$ cat src/rtl/spi_pkg.sv
// spi_pkg: shared types and constants for the burst SPI master.
// FSM state encoding, instruction field offsets, mode-0 idle levels.
package spi_pkg;

  typedef enum logic [2:0] {
    ST_IDLE,
    ST_SETUP,
    ST_CMD,
    ST_DATA,
    ST_HOLD
  } state_e;

  // Field offsets counted down from the instruction MSB:
  // R/nW at [CMD_W-1], W1:W0 at [CMD_W-2 -: 2].
  localparam int RNW_OFS  = 1;
  localparam int WCNT_OFS = 2;

  localparam logic SCLK_IDLE = 1'b0;
  localparam logic CS_IDLE   = 1'b1;
  localparam logic MOSI_IDLE = 1'b0;

  // W1:W0 + 1, clamped to the configured burst depth.
  function automatic int nbytes_f(
    input logic [1:0] w,
    input int         max_b
  );
    int n;
    n = int'(w) + 1;
    if (n > max_b) n = max_b;
    return n;
  endfunction

endpackage

$ cat src/rtl/spi_sclk_gen.sv
// spi_sclk_gen: SCLK divider, CLK_DIV cycles per half-period.
// Ports: sys_clk_i, rst_n_i, en_i in; sclk_o level, rise_o/fall_o ticks out.
module spi_sclk_gen
  import spi_pkg::*;
#(
  parameter int CLK_DIV = 2
) (
  input  logic sys_clk_i,
  input  logic rst_n_i,
  input  logic en_i,
  output logic sclk_o,
  output logic rise_o,
  output logic fall_o
);

  localparam int DW = (CLK_DIV > 1) ? $clog2(CLK_DIV) : 1;

  logic [DW-1:0] div_cnt;
  logic          wrap;

  assign wrap   = en_i && (div_cnt == DW'(CLK_DIV - 1));
  // Ticks mark the sys_clk edge on which sclk_o toggles.
  assign rise_o = wrap && !sclk_o;
  assign fall_o = wrap && sclk_o;

  always_ff @(posedge sys_clk_i or negedge rst_n_i) begin
    if (!rst_n_i) begin
      div_cnt <= '0;
      sclk_o  <= SCLK_IDLE;
    end else if (!en_i) begin
      div_cnt <= '0;
      sclk_o  <= SCLK_IDLE;
    end else if (wrap) begin
      div_cnt <= '0;
      sclk_o  <= ~sclk_o;
    end else begin
      div_cnt <= div_cnt + DW'(1);
    end
  end

endmodule

$ cat src/rtl/spi_master_burst.sv
// spi_master_burst: mode-0 SPI master, instruction word + 1..MAX_BYTES burst.
// Ports: start_i/cmd_i/wdata_i -> ready_o/done_o/rdata_o; SCLK_O/CS_O/MOSI_O/MISO_I pins.
module spi_master_burst
  import spi_pkg::*;
#(
  parameter int CLK_DIV   = 2,
  parameter int CMD_W     = 16,
  parameter int MAX_BYTES = 4,
  parameter int CS_SETUP  = 2,
  parameter int CS_HOLD   = 2
) (
  input  logic                   sys_clk_i,
  input  logic                   rst_n_i,
  input  logic                   start_i,
  input  logic [CMD_W-1:0]       cmd_i,
  input  logic [8*MAX_BYTES-1:0] wdata_i,
  output logic                   ready_o,
  output logic                   done_o,
  output logic [8*MAX_BYTES-1:0] rdata_o,
  output logic                   SCLK_O,
  output logic                   CS_O,
  output logic                   MOSI_O,
  input  logic                   MISO_I
);

  localparam int DW   = 8 * MAX_BYTES;
  localparam int TW   = CMD_W + DW;
  localparam int BW   = $clog2(TW + 1);
  localparam int CMAX = (CS_SETUP > CS_HOLD) ? CS_SETUP : CS_HOLD;
  localparam int CW   = $clog2(CMAX + 1);

  state_e state, state_d;

  logic [CW-1:0] cyc_cnt;
  logic [BW-1:0] bit_cnt;
  logic [BW-1:0] last_q;
  logic [TW-1:0] sh;
  logic [DW-1:0] rx;
  logic          rnw_q;

  logic          sclk_en;
  logic          rise;
  logic          fall;

  logic          accept;
  logic          to_cmd;
  logic          to_hold;
  logic          finish;

  int            nb;
  logic          rnw_w;
  logic [DW-1:0] tx_al;

  // Write bytes are the low nb bytes of wdata_i; left-align them
  // so the shifter sends them straight after the instruction.
  always_comb begin
    nb    = nbytes_f(cmd_i[CMD_W-WCNT_OFS -: 2], MAX_BYTES);
    rnw_w = cmd_i[CMD_W-RNW_OFS];
    tx_al = '0;
    if (!rnw_w) tx_al = wdata_i << (8 * (MAX_BYTES - nb));
  end

  assign sclk_en = (state == ST_CMD) || (state == ST_DATA);

  spi_sclk_gen #(
    .CLK_DIV (CLK_DIV)
  ) u_sclk (
    .sys_clk_i (sys_clk_i),
    .rst_n_i   (rst_n_i),
    .en_i      (sclk_en),
    .sclk_o    (SCLK_O),
    .rise_o    (rise),
    .fall_o    (fall)
  );

  always_ff @(posedge sys_clk_i or negedge rst_n_i) begin
    if (!rst_n_i) state <= ST_IDLE;
    else          state <= state_d;
  end

  always_comb begin
    state_d = state;
    accept  = 1'b0;
    to_cmd  = 1'b0;
    to_hold = 1'b0;
    finish  = 1'b0;
    unique case (state)
      ST_IDLE: begin
        if (start_i && ready_o) begin
          accept  = 1'b1;
          state_d = ST_SETUP;
        end
      end
      ST_SETUP: begin
        if (cyc_cnt == CW'(CS_SETUP - 1)) begin
          to_cmd  = 1'b1;
          state_d = ST_CMD;
        end
      end
      ST_CMD: begin
        if (fall && bit_cnt == BW'(CMD_W - 1))
          state_d = ST_DATA;
      end
      ST_DATA: begin
        if (fall && bit_cnt == last_q) begin
          to_hold = 1'b1;
          state_d = ST_HOLD;
        end
      end
      ST_HOLD: begin
        if (cyc_cnt == CW'(CS_HOLD - 1)) begin
          finish  = 1'b1;
          state_d = ST_IDLE;
        end
      end
      default: state_d = ST_IDLE;
    endcase
  end

  always_ff @(posedge sys_clk_i or negedge rst_n_i) begin
    if (!rst_n_i) begin
      cyc_cnt <= '0;
      bit_cnt <= '0;
      last_q  <= '0;
      sh      <= '0;
      rx      <= '0;
      rnw_q   <= 1'b0;
      CS_O    <= CS_IDLE;
      MOSI_O  <= MOSI_IDLE;
      ready_o <= 1'b1;
      done_o  <= 1'b0;
      rdata_o <= '0;
    end else begin
      done_o <= 1'b0;

      if (state == ST_SETUP || state == ST_HOLD)
        cyc_cnt <= cyc_cnt + CW'(1);
      else
        cyc_cnt <= '0;

      if (accept) begin
        sh      <= {cmd_i, tx_al};
        rx      <= '0;
        rnw_q   <= rnw_w;
        last_q  <= BW'(CMD_W + 8 * nb - 1);
        bit_cnt <= '0;
        ready_o <= 1'b0;
        CS_O    <= ~CS_IDLE;
      end

      if (to_cmd) MOSI_O <= sh[TW-1];

      // MOSI only moves at the start of a low half; after the
      // last bit it holds until CS_O is released.
      if (fall) begin
        bit_cnt <= bit_cnt + BW'(1);
        sh      <= sh << 1;
        if (!to_hold) MOSI_O <= sh[TW-2];
      end

      if (rise && state == ST_DATA && rnw_q)
        rx <= {rx[DW-2:0], MISO_I};

      if (finish) begin
        CS_O    <= CS_IDLE;
        MOSI_O  <= MOSI_IDLE;
        ready_o <= 1'b1;
        done_o  <= 1'b1;
        if (rnw_q) rdata_o <= rx;
      end
    end
  end

endmodule

$ cat config.mk
export PLATFORM = ihp-sg13g2
export DESIGN_NAME = spi_master_burst
export DESIGN_NICKNAME = d
export VERILOG_FILES = /design/src/rtl/spi_pkg.sv /design/src/rtl/spi_sclk_gen.sv /design/src/rtl/spi_master_burst.sv
export SDC_FILE = /design/constraint.sdc
export NUM_CORES = 1
export LEC_CHECK = 0
export BUFFER_PORTS_ARGS = -buffer_cell sg13g2_buf_2
export CAP_MARGIN = 15
export CORE_MARGIN = 24
export CORE_UTILIZATION = 63
export CTS_BUF_LIST = sg13g2_buf_2
export DETAILED_ROUTE_END_ITERATION = 16
export HOLD_SLACK_MARGIN = 0.1
export PLACE_DENSITY = 0.95
export SETUP_SLACK_MARGIN = 0.02
export SLEW_MARGIN = 40
export SYNTH_ARGS = -nofsm -noshare
export SYNTH_HDL_FRONTEND = slang
export SYNTH_SLANG_ARGS = --single-unit
$ cat constraint.sdc
create_clock -name sys_clk_i -period 1.8 [get_ports sys_clk_i]
set_clock_uncertainty 0.05 [all_clocks]
set_input_delay 0.27 -clock sys_clk_i [delete_from_list [all_inputs] [get_ports sys_clk_i]]
set_output_delay 0.27 -clock sys_clk_i [all_outputs]
set_load 0.02 [all_outputs]
Word-level counts from Yosys, hierarchy flattened
Cells that the tools add are included.
{ "totals": {"inputBits": 52, "regBits": 135, "output_inout_bits": 37, "word_cells": 86} }
{ "classes": {"n_reduce_logical": 17, "muxes": 33, "bitwise": 1, "shifts": 1, "add_sub_neg": 7, "magnitude_cmp": 1, "n_eq_ne": 13} }
{ "op_table": {"columns": ["operator", "n"], "rows": [
  ["$mux W32", 3],
  ["$mux W48", 2],
  ["$shl A32 B32 Y32", 1],
  ["$sub A4 B29 Y29 const A", 1],
  ["$mux W1", 18],
  ["$mux W3", 6],
  ["$pmux W3 S5", 1],
  ["$mux W6", 2],
  ["$logic_and A1 B1 Y1", 8],
  ["$ne A2 B2 Y1 const B", 4],
  ["$add A5 B6 Y6 const A", 1],
  ["$add A6 B1 Y6 const B", 1],
  ["$eq A3 B2 Y1 const B", 2],
  ["$eq A6 B4 Y1 const B", 1],
  ["$eq A6 B6 Y1", 1],
  ["$reduce_bool A2 Y1", 3],
  ["$sub A6 B1 Y6 const B", 1],
  ["$reduce_and A5 Y1", 1],
  ["$ne A2 B1 Y1 const B", 2],
  ["$add A2 B1 Y3 const B", 1],
  ["$eq A3 B1 Y1 const B", 1],
  ["$eq A3 B3 Y1 const B", 1],
  ["$gt A3 B3 Y1 const B", 1],
  ["$logic_not A3 Y1", 1],
  ["other kinds (8)", 9]
]} }

Logic depth before layout (Yosys ltp)
Gate-level depths: netlist of run 1.
{ "logic_depth": {"ltp_word": 10, "mapped_depth": 9, "depth_no_buf": 5} }

Modules after synthesis
Synthesis of run 1 repeated with hierarchy kept, for this count alone.
{ "hier_totals": {"cells_unflattened": 561, "area_unflattened_um2": 11422.9} }
{ "by_module_without_submodules": {"columns": ["module", "cells_per_inst", "instances", "area_each_um2", "seq_area_each_um2"], "rows": [
  ["spi_master_burst", 553, 1, 11265.0, 6417.5],
  ["spi_sclk_gen", 8, 1, 157.9, 98.0]
]} }

Least setup slack after synthesis of run 1
Ideal clock, no wire load.
{ "synth_path": {"path_type": "register to register", "start": "register state[2]", "end": "register sh[20]", "arrival_ps": 968, "n_path_buf": 4, "t_required_ps": 1629, "slack_ps": 662, "setup_time_ps": 121, "stages_incl_launch_ff": 10, "synth_period_minus_slack_ps": 1138, "cell_sequence": "dfrbpq_1 buf_8 or2_1 nor3_1 buf_2 nor2_1 buf_4 buf_4 a221oi_1 inv_1"} }
{ "synth_between": {"elab_chain_cells": 5, "elab_cells_between_ends": 9, "cone_classes": "2 x eq/ne; 2 x mux; 5 x reduce/logical"} }
{ "synth_lines": {"columns": ["element", "line", "text"], "rows": [
  ["from (decl)", "spi_master_burst.sv:32", "state_e state, state_d;"],
  ["from (signal assigned)", "spi_master_burst.sv:78", "else state <= state_d;"],
  ["$eq A3 B2 Y1", "spi_master_burst.sv:63", "assign sclk_en = (state == ST_CMD) || (state == ST_DATA);"],
  ["$logic_or A1 B1 Y1", "spi_master_burst.sv:63", null],
  ["$logic_and A1 B1 Y1", "spi_sclk_gen.sv:21", "assign wrap = en_i && (div_cnt == DW'(CLK_DIV - 1));"],
  ["$logic_and A1 B1 Y1", "spi_sclk_gen.sv:24", "assign fall_o = wrap && sclk_o;"],
  ["$mux W48 / $reduce_bool A2 Y1 (equally long branches)", null, null],
  ["to (signal assigned)", "spi_master_burst.sv:142", "sh <= {cmd_i, tx_al};"],
  ["to (signal assigned)", "spi_master_burst.sv:157", "sh <= sh << 1;"],
  ["to (decl)", "spi_master_burst.sv:37", "logic [TW-1:0] sh;"]
]} }
Parallel ways exist; a longest one is shown, timed or not.
A chain may end at the register's enable or synchronous reset.

Worst setup path in the final report of run 1
{ "layout_path": {"start": "register state[2]", "end": "register sh[46]"} }
Same word-level chain as after synthesis.

==> out/qor.yml, run 1 <==
status: "complete, but fails checks"
violations: "fanout limit"
yosys.area_share.xor_xnor_pct: 0.928
p_switching_mw: 0.858
max_clock_freq_ghz: 0.626
antenna_found_initial: 0
antenna_cells: 0
fin_crit_ns: 1.60
hpwl_um: 16500
drive_gt1_share_pct: 19.5
start_util_pct: 64.8
dpl.cell_count: 685
powerDensity_nw_per_um2: 427
synth_flop_cell: "dfrbpq_1"
p_int_mw: 4.56
slew-limit-headroom_pct: 85.7
end_kind: "flip-flop"
grt_pass1_vias: 5102
synth-seq-cells: 133
row_count: 34
synth_compound_area_share_pct: 13.5
path_cells: "buf_1 -> nor2_1 -> nand3_1 -> buf_1 -> nor2_1 -> a21oi_1 -> o21ai_1"
p_clk_share_pct: 23.6
power_frac_comb_pct: 4.0
numPortBuffers: 88
synthMuxAreaShare_pct: 8.28
yosysMostFrequentCell: "dfrbpq_1"
p_seq_share_pct: 72.4
path_buf_inv: 2
grt_pass1_wl_um: 36100
synth_area_leader_cell: "dfrbpq_1"
netSwitchingFraction_pct: 15.8
min_from: "wdata_i[12]"
crit_slowest_cell: "nand3_1"
cpLargestDelayFamily: "simple AND/OR/NAND/NOR gates"
synthDistinctLibCells: 31
hp-class: "input port to flip-flop"
drt-pass1-iter-count: 5
syn2layout_area_growth_pct: 15.8
r2r-start: "state[2]"
finalSetupViolCount: 0
gr-total-overflow: 0
root_buffer: "buf_2"
maxCapViolations: 0
synthTopCellsByArea: "dfrbpq_1 59%, mux2_1 8.3%, a22oi_1 7.0%, o21ai_1 3.9%, nand2_1 3.8%"
tapCellCount: 0
synthTopCellsByCount: "133 x dfrbpq_1, 71 x a22oi_1, 58 x inv_1, 58 x nand2_1, 50 x mux2_1"
synth.cell_area_um2: 11000
synth_comb_area_leader: "compound AO/OA/AOI/OAI gates"
cellLeakagePower_nw: 366
fin_area_um2: 12700
syn_nets: 621
worstReg2RegEnd: "sh[46]"
post_drt_wl_per_cell_um: 30.6
cts_sinks: 133
cts_tree: "built"
worstMarginPinSlew_ns: 0.358
startpoint_type: "flip-flop"
avgSynthCellArea_um2: 19.3
routed_via_density: 6.79
die-height_um: 180
r2r_cells: 7
synth_top_cell_area_share_pct: 59.5
io_pins: 89
yosys.area_share.simple_pct: 10.5
drv_slew: 0
cts_buffers: 49
cts_htree_levels: 5
grt_max_degree: 17
drv_fanout: 1
fin_crit_sh_pct: 88.8
grt_usage_pct: 9.81
r2r_slack_ns: 0.20
drc_errors: 0
final_util_pct: 75.0
placement.cell_area_um2: 11800
min_to: "sh[20]"
fin_tns_setup_ns: 0
cts_resized: 0
fin_cells: 765
wirelength_um: 23400
antenna_left: 0
clock_latency_ns: 0.41
fp.coreArea_um2: 16900
cts.reportedPaths.clkPinSlew_ns: 0.06
yosys_warnings: 1
rsz0062_at_grt: "no"
critPathMaxStageDelay_ns: 0.34
nets: 814
syn_inst: 569
min_delay_path_depth: 5
crit_required_ns: 2.01
cts_buffer_depth: 3
critical_path_peak_fanout: 7
crit_arrival_ns: 1.81
vias: 5191
irDropWorstVdd_uv: 4940
routabilityCongestion: 0.557
dieArea_um2: 32300
first_iter_violations: 402
ys_seq_area_share_pct: 59.5
hold_viol: 0
die_w_um: 180
worst-setup-path-type: "flip-flop to flip-flop"
per-layer routing:
metal | GRT usage (%) | up-vias | routed length [µm]
Metal1 | - | 2466 | -
Metal5 | 0 | - | 24
Metal2 | 25.8 | 2450 | 11900
Metal3 | 14.5 | 273 | 9810
Metal4 | 0.312 | 2 | 1610
per-stage QoR:
step,hold slack (ns),power (mW),setup WS [ns]
after CTS,0.122,5.39,0.277
after floorplan,0.210,4.04,0.662
after global placement,0.220,4.15,0.448
after detailed placement,0.232,4.15,0.351
after global routing,0.118,5.56,0.147
final,0.144,5.42,0.202
tightest hold or removal path: stages:
cell and delay [ns]:
buf_2 0.06, a22oi_1 0.09, nor2b_1 0.05, a221oi_1 0.06
inv_1 0.04
final cells by class:
class	count	area, µm²
fill	629	4220
timing repair buffer	185	1750
clock buffer	49	445
multi-input combinational	335	3630
clock inverter	5	27.2
sequential	133	6520
inverter	58	316
cells in the final DEF, fill, tap and decap left out, types with 3 or more instances in the layout:
master	netlist	layout
o21ai_1	47	47
a21oi_1	15	15
buf_2	14	143
a221oi_1	8	8
nor2b_1	4	4
and2_1	8	8
nand2b_1	4	4
nor2_1	17	17
nand2_1	58	58
or2_1	3	3
inv_1	58	63
a22oi_1	71	71
xnor2_1	5	5
dlygate4sd3_1	0	26
mux2_1	50	50
nand3_1	23	23
dfrbpq_1	133	133
buf_1	14	65
nor3_1	6	6
state kept, by name (all words and copies together) (netlist names):
| register | cells |
|---|---|
| sh | 48 |
| rdata_o | 32 |
| rx | 32 |
| bit_cnt | 6 |
| last_q | 4 |
| state | 3 |
| cyc_cnt | 2 |
| CS_O | 1 |
| MOSI_O | 1 |
| done_o | 1 |
| rnw_q | 1 |
| u_sclk.div_cnt | 1 |
| u_sclk.sclk_o | 1 |
logic make-up (layout without fill, tap and decap cells):
group	count (synthesis)	after routing
AO/OA/AOI/OAI	143	143
XOR/XNOR	7	7
buffers and inverters	101	297
flip-flops	133	133
multiplexers	50	50
AND/OR/NAND/NOR	135	135
timing repair:
action,in CTS,in global routing
endpoints found under the hold margin,25,2
setup buffers,0,0
hold buffers,25,1
worst max path at each step:
stage                        endpoint      from  slack (ns)  depth (start not counted)
after floorplan                sh[20]  state[2]        0.66                          9
final                          sh[46]  state[2]        0.20                          7
after global placement         sh[37]   start_i        0.45                          8
after global routing           sh[46]  state[2]        0.15                          7
after CTS                      sh[46]  state[2]        0.28                          7
after detailed placement  rdata_o[26]  state[1]        0.35                          6
power groups by stage:
| stage | Combinational [mW] | Clock (mW) | Sequential, mW |
|---|---|---|---|
| 2_1_floorplan | 0.0646 | 0 | 3.98 |
| 3_3_place_gp | 0.169 | 0 | 3.98 |
| 3_5_place_dp | 0.176 | 0 | 3.98 |
| 4_1_cts | 0.211 | 1.26 | 3.92 |
| 5_1_grt | 0.234 | 1.42 | 3.91 |
| 6_report | 0.218 | 1.28 | 3.92 |
Power figures use the tool's default switching activity.
==> run 2: changes to the inputs <==
clock period = 1.84 ns   (was 1.8 ns; I/O delays follow)
==> out/qor.yml, run 2 (synthesis gave the netlist of run 1 again) <==
fp.coreArea_um2: 16900  # unchanged
irDropWorstVdd_uv: 3760  # was 4940 µV
violations: "fanout limit"  # unchanged
path_common_cell: "buf_1"
routed.top_layer: "Metal5"  # unchanged
post_drt_wl_per_cell_um: 31.4  # was 30.6 µm
hp-class: "input port to flip-flop"  # unchanged
critical_path_peak_fanout: 8  # was 7
fin_ws_ns: 0.263  # was 0.202 ns
p_switching_mw: 0.851  # was 0.858 mW
drc_errors: 0  # unchanged
critPathMaxStageDelay_ns: 0.36  # was 0.34 ns
grt_max_degree: 17  # unchanged
maxCapViolations: 0  # unchanged
drt-metal2-wl_um: 11900  # about the same
first_iter_violations: 440  # was 402
path_cells: "buf_1 -> nor2_1 -> nand3_1 -> buf_2 -> buf_1 -> a22oi_1 -> o21ai_1"  # was buf_1 -> nor2_1 -> nand3_1 -> buf_1 -> nor2_1 -> a21oi_1 -> o21ai_1
drv_fanout: 1  # unchanged
grt_pass1_vias: 5216  # was 5,102
nets: 820  # was 814
largest_reg_flops: 48  # unchanged
route.metal4.wl_um: 2250  # was 1610 µm
startpoint_type: "flip-flop"  # unchanged
powerDensity_nw_per_um2: 418  # was 427 nW/µm²
syn2layout_area_growth_pct: 16.1  # was 15.8%
p_seq_share_pct: 72.2  # was 72.4%
drv_slew: 0  # unchanged
reg_top3: "sh: 48 flops, rdata_o: 32 flops, rx: 32 flops"  # unchanged
dieArea_um2: 32300  # unchanged
die_w_um: 180  # unchanged
cts_sinks: 133  # unchanged
fin_tns_setup_ns: 0  # unchanged
wirelength_um: 24200  # was 23,400 µm
row_count: 34  # unchanged
die-height_um: 180  # unchanged
grt_usage_pct: 10.1  # was 9.81%
vias: 5290  # was 5,191
fin_crit_ns: 1.58  # was 1.60 ns
cts_buffer_depth: 3  # unchanged
r2r_slack_ns: 0.26  # was 0.20 ns
drt-pass1-iter-count: 4  # was 5
status: "complete, but fails checks"  # unchanged
crit_slowest_cell: "nand3_1"  # unchanged
cts_htree_levels: 5  # unchanged
worstMarginPinSlew_ns: 0.382  # was 0.358 ns
gr-total-overflow: 0  # unchanged
fill_cells: 633  # was 629
crit_required_ns: 2.08  # was 2.01 ns
io_pins: 89  # unchanged
p_clk_share_pct: 23.8  # was 23.6%
drive_gt1_share_pct: 19.1  # was 19.5%
antenna_found_initial: 0  # unchanged
cellLeakagePower_nw: 360  # was 366 nW
wl_metal3_um: 9990  # was 9810 µm
slew-limit-headroom_pct: 84.8  # was 85.7%
antenna_left: 0  # unchanged
final_common_cell: "buf_2"  # unchanged
routed_via_density: 6.86  # was 6.79
fin_crit_sh_pct: 85.7  # was 88.8%
worst-setup-path-type: "flip-flop to flip-flop"  # unchanged
netSwitchingFraction_pct: 16.0  # was 15.8%
tapCellCount: 0  # unchanged
clock_latency_ns: 0.42  # was 0.41 ns
end_kind: "flip-flop"  # unchanged
final_util_pct: 75.2  # was 75.0%
p_int_mw: 4.46  # was 4.56 mW
cts.reportedPaths.clkPinSlew_ns: 0.06  # about the same
hpwl_um: 17400  # was 16,500 µm
crit_arrival_ns: 1.82  # was 1.81 ns
p_total_mw: 5.31  # was 5.42 mW
final_cell_mix: "141 x buf_2, 133 x dfrbpq_1, 74 x buf_1"  # was 143 x buf_2, 133 x dfrbpq_1, 71 x a22oi_1
cts_tree: "built"  # unchanged
max_clock_freq_ghz: 0.634  # was 0.626 GHz
finalSetupViolCount: 0  # unchanged
top_register: "sh"  # unchanged
dp_slack_ns: 0.384  # was 0.351 ns
hold_viol: 0  # unchanged
root_buffer: "buf_2"  # unchanged
grt_pass1_wl_um: 36400  # was 36,100 µm
cts_buffers: 49  # unchanged
antenna_cells: 0  # unchanged
power_frac_comb_pct: 4.0  # about the same
numPortBuffers: 88  # unchanged
start_util_pct: 64.8  # unchanged
rsz0062_at_grt: "no"  # unchanged
whs_ns: 0.140  # was 0.144 ns
routabilityCongestion: 0.552  # was 0.557
run 2: cell count changes in the layout (fill, tap and decap cells not counted):
cell / delta
buf_1: +9
dlygate4sd3_1: -1
buf_2: -2
run 2: cell type report:
class,instances,area (µm²),area share [%]
Clock buffer,49,445,3.50
Clock inverter,5,27.2,0.214
Inverter,58,316,2.48
Multi-Input combinational cell,335,3630,28.6
Timing Repair Buffer,191,1780,14.0
Sequential cell,133,6520,51.2
run 2: power by group through the flow:
stage,clock network (mW),logic [mW],registers [mW]
2_1_floorplan,0,0.0632,3.89
3_3_place_gp,0,0.168,3.89
3_5_place_dp,0,0.175,3.89
4_1_cts,1.24,0.208,3.84
5_1_grt,1.38,0.229,3.83
6_report,1.26,0.213,3.84
run 2: stage by stage:
stage / cell area, µm² / std cells
2_1_floorplan: 11000 / 569
3_3_place_gp: 11800 / 692
3_5_place_dp: 11800 / 692
4_1_cts: 12700 / 771
5_1_grt: 12700 / 771
6_report: 12700 / 771
run 2: worst max-delay path: cells and delay by family (launching register included):
family | cells | cell delay [ns]
buffers and inverters | 3 | 0.48
AND/OR/NAND/NOR | 2 | 0.48
flip-flops | 1 | 0.24
AO/OA/AOI/OAI | 2 | 0.20
run 2: path summary, 6_finish.rpt:
kind	startpoint	endpoint	cells past startpoint
max reg2reg	state[2]	sh[22]	7
min reg2reg	sh[30]	sh[31]	2
min	wdata_i[13]	sh[13]	4
min in group asynchronous	rst_n_i	sh[43]	2
max in group asynchronous	rst_n_i	sh[8]	5
max	state[2]	sh[22]	7
run 2: routing by layer:
layer	GRT usage [%]	vias up
Metal5	0	-
Metal4	1.02	4
Metal3	14.3	326
Metal2	26.5	2469
Metal1	-	2491
run 2: what timing repair did:
| item | CTS | global route |
|---|---|---|
| setup buffers | 0 | 0 |
| setup endpoints to repair | 0 | 0 |
| hold buffers | 25 | 0 |
| endpoints found under the hold margin | 25 | 0 |
| resized for setup | 0 | 0 |
==> run 3: changes to the inputs <==
CORE_MARGIN = 25   (was 24)
==> out/qor.yml, run 3 (synthesis gave the netlist of run 1 again) <==
first_iter_violations: 358  # was 440
largest_reg_flops: 48  # unchanged
syn2layout_area_growth_pct: 16.2  # was 16.1%
dieArea_um2: 33100  # was 32,300 µm²
p_total_mw: 5.29  # was 5.31 mW
cts_buffers: 49  # unchanged
whs_ns: 0.151  # was 0.140 ns
drv_fanout: 1  # unchanged
rsz0062_at_grt: "no"  # unchanged
path_cells: "dlygate4sd3_1 -> buf_2 -> nand2b_1 -> nor3_1 -> nor2_1 -> buf_1 -> buf_1 -> nand2_1 -> nand2_1"  # was buf_1 -> nor2_1 -> nand3_1 -> buf_2 -> buf_1 -> a22oi_1 -> o21ai_1
row_count: 34  # unchanged
netSwitchingFraction_pct: 15.6  # was 16.0%
cts_buffer_depth: 3  # unchanged
postCtsSetupBuffers: 0  # unchanged
finalSetupViolCount: 0  # unchanged
routabilityCongestion: 0.570  # was 0.552
cts_resized: 0  # unchanged
critPathMaxStageDelay_ns: 0.36  # about the same
grt_pass1_vias: 5063  # was 5,216
dpl.cell_count: 688  # was 692
r2r_cells: 7  # unchanged
drt-pass1-iter-count: 4  # unchanged
violations: "fanout limit"  # unchanged
p_seq_share_pct: 72.5  # was 72.2%
vias: 5122  # was 5,290
fin_cells: 770  # was 771
die_w_um: 182  # was 180 µm
antenna_left: 0  # unchanged
hold_buffers: 23  # was 25
p_switching_mw: 0.826  # was 0.851 mW
slew-limit-headroom_pct: 84.6  # was 84.8%
cts.reportedPaths.clkPinSlew_ns: 0.07  # was 0.06 ns
cellLeakagePower_nw: 357  # was 360 nW
cts_sinks: 133  # unchanged
worst-setup-path-type: "input port to flip-flop"  # was flip-flop to flip-flop
cts_tree: "built"  # unchanged
clock_latency_ns: 0.42  # about the same
crit_slowest_cell: "dlygate4sd3_1"  # was nand3_1
end_kind: "flip-flop"  # unchanged
post_drt_wl_per_cell_um: 29.5  # was 31.4 µm
irDropWorstVdd_uv: 4490  # was 3760 µV
routed_via_density: 6.65  # was 6.86
final_util_pct: 75.6  # was 75.2%
grt_max_degree: 17  # unchanged
crit_arrival_ns: 1.79  # was 1.82 ns
final_cell_mix: "137 x buf_2, 133 x dfrbpq_1, 74 x buf_1"  # was 141 x buf_2, 133 x dfrbpq_1, 74 x buf_1
drive_gt1_share_pct: 18.6  # was 19.1%
start_util_pct: 65.0  # was 64.8%
antenna_found_initial: 0  # unchanged
min_delay_path_depth: 5  # was 4
fin_crit_sh_pct: 84.8  # was 85.7%
fill_cells: 629  # was 633
hold_viol: 0  # unchanged
die-height_um: 182  # was 180 µm
grt_pass1_wl_um: 35000  # was 36,400 µm
maxCapViolations: 0  # unchanged
grt_use_metal2_pct: 23.4  # was 26.5%
grt_busiest_layer: "Metal2"  # unchanged
top_register: "sh"  # unchanged
final_common_cell: "buf_2"  # unchanged
hp-class: "input port to flip-flop"  # unchanged
status: "complete, but fails checks"  # unchanged
use_metal4_pct: 0.0672  # was 1.02%
cts_htree_levels: 5  # unchanged
numPortBuffers: 88  # unchanged
io_pins: 89  # unchanged
reg_top3: "sh: 48 flops, rdata_o: 32 flops, rx: 32 flops"  # unchanged
fin_tns_setup_ns: 0  # unchanged
grt_usage_pct: 9.10  # was 10.1%
p_clk_share_pct: 23.4  # was 23.8%
crit_required_ns: 2.07  # was 2.08 ns
fp.coreArea_um2: 16800  # was 16,900 µm²
wirelength_um: 22700  # was 24,200 µm
gr-total-overflow: 0  # unchanged
max_clock_freq_ghz: 0.641  # was 0.634 GHz
startpoint_type: "input port"  # was flip-flop
worstMarginPinSlew_ns: 0.386  # was 0.382 ns
fin_crit_ns: 1.56  # was 1.58 ns
drv_slew: 0  # unchanged
antenna_cells: 0  # unchanged
powerDensity_nw_per_um2: 416  # was 418 nW/µm²
p_int_mw: 4.47  # was 4.46 mW
grtUsagemetal3_pct: 14.0  # was 14.3%
critical_path_peak_fanout: 8  # unchanged
root_buffer: "buf_2"  # unchanged
nets: 819  # was 820
hpwl_um: 16800  # was 17,400 µm
tapCellCount: 0  # unchanged
power_frac_comb_pct: 4.1  # was 4.0%
drc_errors: 0  # unchanged
## run 3: changes by cell type in the layout (fill, tap and decap cells not counted)
| cell | delta |
|---|---|
| buf_2 | -4 |
| dlygate4sd3_1 | +3 |
## run 3: layer usage
metal   routed length, µm  up-vias  part of all wire [%]
Metal3               9830      239                    43
Metal2              11600     2394                    51
Metal5                 84        -                  0.37
Metal1                  -     2480                     -
Metal4               1230        9                   5.4
## run 3: cell type report
class | count | area (µm²) | share of cell area [%]
Inverter | 58 | 316 | 2.48
Timing Repair Buffer | 190 | 1790 | 14.1
Clock buffer | 49 | 445 | 3.49
Clock inverter | 5 | 27.2 | 0.214
Multi-Input combinational cell | 335 | 3630 | 28.5
Sequential cell | 133 | 6520 | 51.2
## run 3: worst max-delay path: cells and delay by family
family / cells / cell delay, ns
AND/OR/NAND/NOR: 5 / 0.70
buffers and inverters: 4 / 0.81
## run 3: stage by stage
step / worst slack (ns) / instance area, µm²
after floorplan: 0.697 / 11000
after global routing: 0.184 / 12700
after global placement: 0.412 / 11800
final: 0.280 / 12700
after detailed placement: 0.281 / 11800
after CTS: 0.330 / 12600
## run 3: worst paths after layout
| path | from | to | slack, ns |
|---|---|---|---|
| min reg2reg | cyc_cnt[0] | cyc_cnt[0] | 0.24 |
| min | wdata_i[30] | sh[30] | 0.15 |
| max in group asynchronous | rst_n_i | bit_cnt[5] | 0.73 |
| min in group asynchronous | rst_n_i | sh[15] | 0.52 |
| max | start_i | sh[35] | 0.28 |
| max reg2reg | state[2] | sh[35] | 0.30 |
## run 3: power groups by stage
stage	logic (mW)	registers, mW	clock network, mW
finish	0.216	3.84	1.24
global route	0.233	3.83	1.37
CTS	0.204	3.84	1.24
detailed placement	0.174	3.89	0
global placement	0.166	3.89	0
floorplan	0.0632	3.89	0
